--- src/rtl/writeback_store_if.sv ---
// Data-cache core port used by the writeback stage for stores:
// request (req/ack) plus completion (resp/respack) handshake.
interface writeback_store_if #(
  parameter int ADDR_W = 64,
  parameter int DATA_W = 64,
  parameter int TAG_W  = 13
);
  logic              reqcyc;
  logic [ADDR_W-1:0] req;
  logic [DATA_W-1:0] reqdata;
  logic [TAG_W-1:0]  reqtag;
  logic              reqack;
  logic              respcyc;
  logic              respack;

  modport master (
    output reqcyc, req, reqdata, reqtag, respack,
    input  reqack, respcyc
  );

  modport slave (
    input  reqcyc, req, reqdata, reqtag, respack,
    output reqack, respcyc
  );
endinterface

--- src/rtl/writeback_store.sv ---
// Final pipeline stage: issues memory-destination stores through the cache
// port, then commits GPR / special-register results and retires the next-RIP.
module writeback_store #(
  parameter int         ADDR_W      = 64,
  parameter int         DATA_W      = 64,
  parameter int         TAG_W       = 13,
  parameter logic       WRITE_CODE  = 1'b1,
  parameter logic [3:0] MEMORY_CODE = 4'h1
) (
  input  logic              clk,
  input  logic              reset,
  input  logic              validIn,
  input  logic              isMemorySuccessfulIn,
  input  logic [63:0]       currentRipIn,
  input  logic [31:0]       instructionLengthIn,
  input  logic [7:0]        opcodeIn,
  input  logic [3:0]        destRegIn,
  input  logic              destRegValidIn,
  input  logic [DATA_W-1:0] destRegValueIn,
  input  logic [3:0]        destRegSpecialIn,
  input  logic              destRegSpecialValidIn,
  input  logic              isMemoryAccessDestIn,
  input  logic [ADDR_W-1:0] memoryAddressDestIn,
  output logic              wbStallOut,
  writeback_store_if.master dc,
  output logic              regWrEn,
  output logic [3:0]        regWrIdx,
  output logic [DATA_W-1:0] regWrData,
  output logic              specWrEn,
  output logic [3:0]        specWrIdx,
  output logic [DATA_W-1:0] specWrData,
  output logic              retireValidOut,
  output logic [63:0]       retiredRipOut
);

  typedef enum logic [1:0] {IDLE, STORE_REQ, STORE_WAIT, COMMIT} state_t;

  state_t state_q, state_d;

  // Instruction fields captured at accept, consumed when a store commits.
  logic [63:0]       rip_q;
  logic [31:0]       len_q;
  logic [3:0]        dest_idx_q, spec_idx_q;
  logic              dest_valid_q, spec_valid_q;
  logic [DATA_W-1:0] value_q;

  logic              reqcyc_q, reqcyc_d;
  logic [ADDR_W-1:0] req_q, req_d;
  logic [DATA_W-1:0] reqdata_q, reqdata_d;
  logic [TAG_W-1:0]  reqtag_q, reqtag_d;
  logic              respack_q, respack_d;
  logic              reg_wr_en_q, reg_wr_en_d;
  logic [3:0]        reg_wr_idx_q, reg_wr_idx_d;
  logic [DATA_W-1:0] reg_wr_data_q, reg_wr_data_d;
  logic              spec_wr_en_q, spec_wr_en_d;
  logic [3:0]        spec_wr_idx_q, spec_wr_idx_d;
  logic [DATA_W-1:0] spec_wr_data_q, spec_wr_data_d;
  logic              retire_q, retire_d;
  logic [63:0]       retired_rip_q, retired_rip_d;

  logic ready, accept;
  assign ready      = (state_q == IDLE) || (state_q == COMMIT);
  assign accept     = validIn && isMemorySuccessfulIn && ready;
  assign wbStallOut = !ready;

  // State register
  always_ff @(posedge clk) begin
    if (!reset) state_q <= IDLE;
    else        state_q <= state_d;
  end

  // Next-state logic
  always_comb begin
    state_d = state_q;
    case (state_q)
      IDLE, COMMIT: begin
        if (accept) state_d = isMemoryAccessDestIn ? STORE_REQ : COMMIT;
        else        state_d = IDLE;
      end
      STORE_REQ: begin
        if (dc.reqack) state_d = dc.respcyc ? COMMIT : STORE_WAIT;
      end
      STORE_WAIT: begin
        if (dc.respcyc) state_d = COMMIT;
      end
      default: state_d = IDLE;
    endcase
  end

  // Output next-values; a non-store commits straight from the inputs,
  // a store commits from the fields latched when it was accepted.
  always_comb begin
    logic [63:0]       src_rip;
    logic [31:0]       src_len;
    logic [3:0]        src_dest_idx, src_spec_idx;
    logic              src_dest_valid, src_spec_valid;
    logic [DATA_W-1:0] src_value;

    src_rip        = accept ? currentRipIn          : rip_q;
    src_len        = accept ? instructionLengthIn   : len_q;
    src_dest_idx   = accept ? destRegIn             : dest_idx_q;
    src_spec_idx   = accept ? destRegSpecialIn      : spec_idx_q;
    src_dest_valid = accept ? destRegValidIn        : dest_valid_q;
    src_spec_valid = accept ? destRegSpecialValidIn : spec_valid_q;
    src_value      = accept ? destRegValueIn        : value_q;

    reqcyc_d       = reqcyc_q;
    req_d          = req_q;
    reqdata_d      = reqdata_q;
    reqtag_d       = reqtag_q;
    respack_d      = 1'b0;
    reg_wr_en_d    = 1'b0;
    reg_wr_idx_d   = reg_wr_idx_q;
    reg_wr_data_d  = reg_wr_data_q;
    spec_wr_en_d   = 1'b0;
    spec_wr_idx_d  = spec_wr_idx_q;
    spec_wr_data_d = spec_wr_data_q;
    retire_d       = 1'b0;
    retired_rip_d  = retired_rip_q;

    if (accept && isMemoryAccessDestIn) begin
      reqcyc_d  = 1'b1;
      req_d     = memoryAddressDestIn;
      reqdata_d = destRegValueIn;
      reqtag_d  = {WRITE_CODE, MEMORY_CODE, opcodeIn};
    end else if (state_q == STORE_REQ && dc.reqack) begin
      reqcyc_d = 1'b0;
    end

    if ((state_q == STORE_REQ && dc.reqack && dc.respcyc) ||
        (state_q == STORE_WAIT && dc.respcyc)) begin
      respack_d = 1'b1;
    end

    if (state_d == COMMIT) begin
      reg_wr_en_d    = src_dest_valid;
      reg_wr_idx_d   = src_dest_idx;
      reg_wr_data_d  = src_value;
      spec_wr_en_d   = src_spec_valid;
      spec_wr_idx_d  = src_spec_idx;
      spec_wr_data_d = src_value;
      retire_d       = 1'b1;
      retired_rip_d  = src_rip + {32'd0, src_len};
    end
  end

  // Registered outputs and latched instruction fields
  always_ff @(posedge clk) begin
    if (!reset) begin
      reqcyc_q       <= 1'b0;
      req_q          <= '0;
      reqdata_q      <= '0;
      reqtag_q       <= '0;
      respack_q      <= 1'b0;
      reg_wr_en_q    <= 1'b0;
      reg_wr_idx_q   <= '0;
      reg_wr_data_q  <= '0;
      spec_wr_en_q   <= 1'b0;
      spec_wr_idx_q  <= '0;
      spec_wr_data_q <= '0;
      retire_q       <= 1'b0;
      retired_rip_q  <= '0;
      rip_q          <= '0;
      len_q          <= '0;
      dest_idx_q     <= '0;
      spec_idx_q     <= '0;
      dest_valid_q   <= 1'b0;
      spec_valid_q   <= 1'b0;
      value_q        <= '0;
    end else begin
      reqcyc_q       <= reqcyc_d;
      req_q          <= req_d;
      reqdata_q      <= reqdata_d;
      reqtag_q       <= reqtag_d;
      respack_q      <= respack_d;
      reg_wr_en_q    <= reg_wr_en_d;
      reg_wr_idx_q   <= reg_wr_idx_d;
      reg_wr_data_q  <= reg_wr_data_d;
      spec_wr_en_q   <= spec_wr_en_d;
      spec_wr_idx_q  <= spec_wr_idx_d;
      spec_wr_data_q <= spec_wr_data_d;
      retire_q       <= retire_d;
      retired_rip_q  <= retired_rip_d;
      if (accept) begin
        rip_q        <= currentRipIn;
        len_q        <= instructionLengthIn;
        dest_idx_q   <= destRegIn;
        spec_idx_q   <= destRegSpecialIn;
        dest_valid_q <= destRegValidIn;
        spec_valid_q <= destRegSpecialValidIn;
        value_q      <= destRegValueIn;
      end
    end
  end

  assign dc.reqcyc      = reqcyc_q;
  assign dc.req         = req_q;
  assign dc.reqdata     = reqdata_q;
  assign dc.reqtag      = reqtag_q;
  assign dc.respack     = respack_q;
  assign regWrEn        = reg_wr_en_q;
  assign regWrIdx       = reg_wr_idx_q;
  assign regWrData      = reg_wr_data_q;
  assign specWrEn       = spec_wr_en_q;
  assign specWrIdx      = spec_wr_idx_q;
  assign specWrData     = spec_wr_data_q;
  assign retireValidOut = retire_q;
  assign retiredRipOut  = retired_rip_q;

endmodule

--- src/flat_wrapper.sv ---
// flat-port wrapper written by rule: the top's interface ports become plain ports
module writeback_store_flat 
#(
  parameter int         ADDR_W      = 64,
  parameter int         DATA_W      = 64,
  parameter int         TAG_W       = 13,
  parameter logic       WRITE_CODE  = 1'b1,
  parameter logic [3:0] MEMORY_CODE = 4'h1
)
  (clk, reset, validIn, isMemorySuccessfulIn, currentRipIn, instructionLengthIn, opcodeIn, destRegIn, destRegValidIn, destRegValueIn, destRegSpecialIn, destRegSpecialValidIn, isMemoryAccessDestIn, memoryAddressDestIn, wbStallOut, regWrEn, regWrIdx, regWrData, specWrEn, specWrIdx, specWrData, retireValidOut, retiredRipOut, dc_reqcyc, dc_req, dc_reqdata, dc_reqtag, dc_respack, dc_reqack, dc_respcyc);
  writeback_store_if #(.ADDR_W(ADDR_W), .DATA_W(DATA_W), .TAG_W(TAG_W)) dc_i ();
  input  logic clk;
  input  logic reset;
  input  logic validIn;
  input  logic isMemorySuccessfulIn;
  input  logic [63:0] currentRipIn;
  input  logic [31:0] instructionLengthIn;
  input  logic [7:0] opcodeIn;
  input  logic [3:0] destRegIn;
  input  logic destRegValidIn;
  input  logic [DATA_W-1:0] destRegValueIn;
  input  logic [3:0] destRegSpecialIn;
  input  logic destRegSpecialValidIn;
  input  logic isMemoryAccessDestIn;
  input  logic [ADDR_W-1:0] memoryAddressDestIn;
  output logic wbStallOut;
  output logic regWrEn;
  output logic [3:0] regWrIdx;
  output logic [DATA_W-1:0] regWrData;
  output logic specWrEn;
  output logic [3:0] specWrIdx;
  output logic [DATA_W-1:0] specWrData;
  output logic retireValidOut;
  output logic [63:0] retiredRipOut;
  output wire logic [$bits(dc_i.reqcyc)-1:0] dc_reqcyc;
  output wire logic [$bits(dc_i.req)-1:0] dc_req;
  output wire logic [$bits(dc_i.reqdata)-1:0] dc_reqdata;
  output wire logic [$bits(dc_i.reqtag)-1:0] dc_reqtag;
  output wire logic [$bits(dc_i.respack)-1:0] dc_respack;
  input wire logic [$bits(dc_i.reqack)-1:0] dc_reqack;
  input wire logic [$bits(dc_i.respcyc)-1:0] dc_respcyc;
  assign dc_reqcyc = dc_i.reqcyc;
  assign dc_req = dc_i.req;
  assign dc_reqdata = dc_i.reqdata;
  assign dc_reqtag = dc_i.reqtag;
  assign dc_respack = dc_i.respack;
  assign dc_i.reqack = dc_reqack;
  assign dc_i.respcyc = dc_respcyc;
  writeback_store #(.ADDR_W(ADDR_W), .DATA_W(DATA_W), .TAG_W(TAG_W), .WRITE_CODE(WRITE_CODE), .MEMORY_CODE(MEMORY_CODE)) u_core (.clk(clk), .reset(reset), .validIn(validIn), .isMemorySuccessfulIn(isMemorySuccessfulIn), .currentRipIn(currentRipIn), .instructionLengthIn(instructionLengthIn), .opcodeIn(opcodeIn), .destRegIn(destRegIn), .destRegValidIn(destRegValidIn), .destRegValueIn(destRegValueIn), .destRegSpecialIn(destRegSpecialIn), .destRegSpecialValidIn(destRegSpecialValidIn), .isMemoryAccessDestIn(isMemoryAccessDestIn), .memoryAddressDestIn(memoryAddressDestIn), .wbStallOut(wbStallOut), .dc(dc_i), .regWrEn(regWrEn), .regWrIdx(regWrIdx), .regWrData(regWrData), .specWrEn(specWrEn), .specWrIdx(specWrIdx), .specWrData(specWrData), .retireValidOut(retireValidOut), .retiredRipOut(retiredRipOut));
endmodule
--- config.mk ---
export PLATFORM = ihp-sg13g2
export DESIGN_NAME = writeback_store_flat
export DESIGN_NICKNAME = d
export VERILOG_FILES = /design/src/rtl/writeback_store_if.sv /design/src/rtl/writeback_store.sv /design/src/flat_wrapper.sv
export SDC_FILE = /design/constraint.sdc
export NUM_CORES = 1
export LEC_CHECK = 0
export ABC_AREA = 1
export BUFFER_PORTS_ARGS = -buffer_cell sg13g2_buf_2
export CAP_MARGIN = 0
export CELL_PAD_IN_SITES_DETAIL_PLACEMENT = 0
export CELL_PAD_IN_SITES_GLOBAL_PLACEMENT = 1
export CORE_ASPECT_RATIO = 0.6
export CORE_MARGIN = 20
export CORE_UTILIZATION = 43
export CTS_BUF_LIST = sg13g2_buf_8
export CTS_CLUSTER_SIZE = 5
export DETAILED_ROUTE_END_ITERATION = 8
export PLACE_DENSITY = 0.95
export SLEW_MARGIN = 20
export SYNTH_ARGS = -nofsm -noshare
export SYNTH_HDL_FRONTEND = slang
export SYNTH_SLANG_ARGS = --single-unit
--- constraint.sdc ---
create_clock -name clk -period 2.9 [get_ports clk]
set_input_delay 0.145 -clock clk [delete_from_list [all_inputs] [get_ports clk]]
set_output_delay 0.145 -clock clk [all_outputs]
set_load 0.05 [all_outputs]
==> out/qor.yml <==
status: "finished, violations left"
violations: "fanout limit, setup timing"
drt_iter0_drc: 991
reg2regPathDepth: 30
nets: 4102
hold_viol: 0
grt_pass1_wl_mm: 151
cp-endpoint: "u_core.retiredRipOut[61]$_SDFFE_PN0P_"
period_needed_ns: 3.03
setup_slack_ns: -0.125
synth_ff_type: "dfrbpq_1"
setup_viol_count_final: 31
antenna_found_initial: 0
numCtsBuffers: 107
worstPathArrival_ns: 3.25
slew-limit-headroom_pct: 87.7
yosysUniqueCellTypes: 37
dieArea_um2: 115000
p_leak_nw: 2480
worstSetupStartpointType: "flop"
routed_via_density: 5.27
drc: 0
hold_class: "in -> reg"
synthTopCellsByArea: "dfrbpq_1 (58%), o21ai_1 (11%), a21oi_1 (7.2%), nor2_1 (4.8%), nand2b_1 (4.2%)"
p_per_area_nw_per_um2: 314
ys_ff_latch: 450
io_buffers: 592
placed_area_um2: 47000
r2r-start: "u_core.state_q[0]$_SDFF_PN0_"
firstDrtPassIters: 5
final_cell_mix: "buf_2 (646), o21ai_1 (453), tiehi (450), dfrbpq_1 (449), buf_1 (370)"
finalInstanceArea_um2: 53500
critPathCaptureType: "flop"
cts_tree: "done"
drive_above_1_share_pct: 22.6
final_common_cell: "buf_2"
core_um2: 87300
grt_use_total_pct: 11.3
placementRows: 60
path_clk_slew_ns: 0.03
synth_area_um2: 38300
n_tap_cell: 0
clk_path_buf_depth: 3
cts-root-buf: "buf_8"
wirelength_mm: 104
peakVddDrop_mv: 5.90
cap_violations: 0
cp_common_cell: "nand2_2"
place_hpwl_mm: 78.4
rsz0062_at_grt: "true"
grt_pass1_vias: 20673
routedWlPerCell_um: 27.1
htree_num_levels: 4
synth_area_per_cell_um2: 16.2
synth_top_cell_by_area: "dfrbpq_1"
clock_latency_ns: 0.35
crit_fanout: 5
r2r_end: "u_core.retiredRipOut[61]$_SDFFE_PN0P_"
ys_seq_area_share_pct: 57.6
fin_tns_setup_ns: -1.93
worstPathRequired_ns: 3.12
preCtsSetupSlack_ns: -0.0902
fin_worst_skew_ns: 0.0126
die_y_um: 271
min_period_over_period_pct: 104
max_stage_delay_ns: 0.21
ant_nets: 0
fmax_ghz: 0.331
initial_core_util_pct: 43.9
cp_slowest_cell: "nand3_1"
crit_path_start: "u_core.state_q[0]$_SDFF_PN0_"
yosysWarnings: 1
antenna_cells: 0
yosysTopAreaCellShare_pct: 57.6
whs_ns: 0.0460
globalplace.congestion: 0.593
vias: 20312
slew_viol_final: 0
syn2layout_area_growth_pct: 39.8
grt-ovfl-total: 0
clkSinkCount: 450
tightest_slew_ns: 0.308
synthCells: 2363
crit_type: "reg -> reg"
grt_max_degree: 17
io_pins: 596
die_w_um: 425
rrSetupSlack_ns: -0.13
drv_fanout: 1
[registers in the layout, summed over array words and instances (netlist names), 9 cells and up]
register              count
u_core.value_q           64
u_core.dc.req            64
u_core.rip_q             64
u_core.dc.reqtag          9
u_core.len_q             32
u_core.retiredRipOut     64
u_core.dc.reqdata        64
u_core.specWrData        64
[cell usage after synthesis (2+ instances only)]
cell      instances
nand2b_1        179
nor2b_2           2
nor4_1            4
xnor2_1          36
nor3_1           17
and2_1           10
nand4_1           3
nor2b_1          17
buf_2             8
inv_2             3
nand3_1          23
nor3_2            3
dfrbpq_1        450
a21oi_1         305
buf_4            12
buf_16            2
inv_1           216
nand2_2          29
nand2_1          83
nor2_2            6
a21oi_2           2
o21ai_1         453
nor2_1          252
a221oi_1          4
buf_8             7
xor2_1           14
buf_1           213
[critical path: cells and delay by family, from the launching register on]
kind	cells	cell delay (ns)
XOR/XNOR	2	0.24
AND/OR/NAND/NOR	21	1.74
buffers and inverters	5	0.54
flip-flops	1	0.18
AO/OA/AOI/OAI	2	0.18
[cells by family after synthesis]
family	synth area share (%)
AOI/OAI and AO/OA	18.2
and+or+nand+nor	13.7
buffers and inverters	8.52
DFF	57.6
xor gates and xnor gates	1.89
other	0.0379
[through the flow]
stage               util (%)  cells  total power [mW]
floorplan                  -   2814              11.1
global placement        53.8   3432              11.8
detailed placement      53.8   3433              11.9
CTS                     60.7   3832              16.7
global route            61.3   3857              17.4
finish                  61.3   3857              16.8
[layout make-up]
| type | instances | area, um2 |
|---|---|---|
| Timing Repair Buffer | 1172 | 11200 |
| Sequential cell | 450 | 22000 |
| Clock buffer | 113 | 2670 |
| Inverter | 220 | 1220 |
| Multi-Input combinational cell | 1449 | 13100 |
| Fill cell | 4499 | 33800 |
| Tie cell | 453 | 3290 |
[worst min-delay path by stage]
| stage | from | cells after the start | to | slack (ns) |
|---|---|---|---|---|
| 5_1_grt | destRegIn[0] | 3 | u_core.dest_idx_q[0]$_SDFF_PN0_ | -0.0004 |
| 4_1_cts | destRegValueIn[49] | 3 | u_core.dc.reqdata[49]$_SDFFE_PN0P_ | 0.001 |
| 3_3_place_gp | u_core.dc.reqdata[30]$_SDFFE_PN0P_ | 2 | u_core.dc.reqdata[30]$_SDFFE_PN0P_ | 0.27 |
| 2_1_floorplan | dc_respcyc | 2 | u_core.dc.respack$_SDFF_PN0_ | 0.23 |
| 6_report | destRegSpecialIn[2] | 3 | u_core.spec_idx_q[2]$_SDFF_PN0_ | 0.05 |
| 3_5_place_dp | u_core.dc.reqdata[18]$_SDFFE_PN0P_ | 2 | u_core.dc.reqdata[18]$_SDFFE_PN0P_ | 0.28 |
[power breakdown]
group          switching (mW)  internal, mW  total (mW)
combinational            1.90         0.997        2.90
sequential              0.167          9.08        9.25
clock                    1.82          2.85        4.67
[layer usage]
layer | routed length (um) | vias up | global-route usage (%)
Metal1 | - | 10519 | -
Metal2 | 58200 | 9334 | 28.8
Metal3 | 42400 | 457 | 17.0
Metal4 | 3760 | 2 | 0.559
Metal5 | 1 | - | 0
[timing repair]
item / CTS / global route
endpoints found under the hold margin: 135 / 1
pin swaps: 8 / 36
endpoints found under the setup margin: 20 / 138
resized for setup: 3 / 103
setup buffers: 151 / 56
hold buffers: 135 / 1
Power figures use the tool's default switching activity.
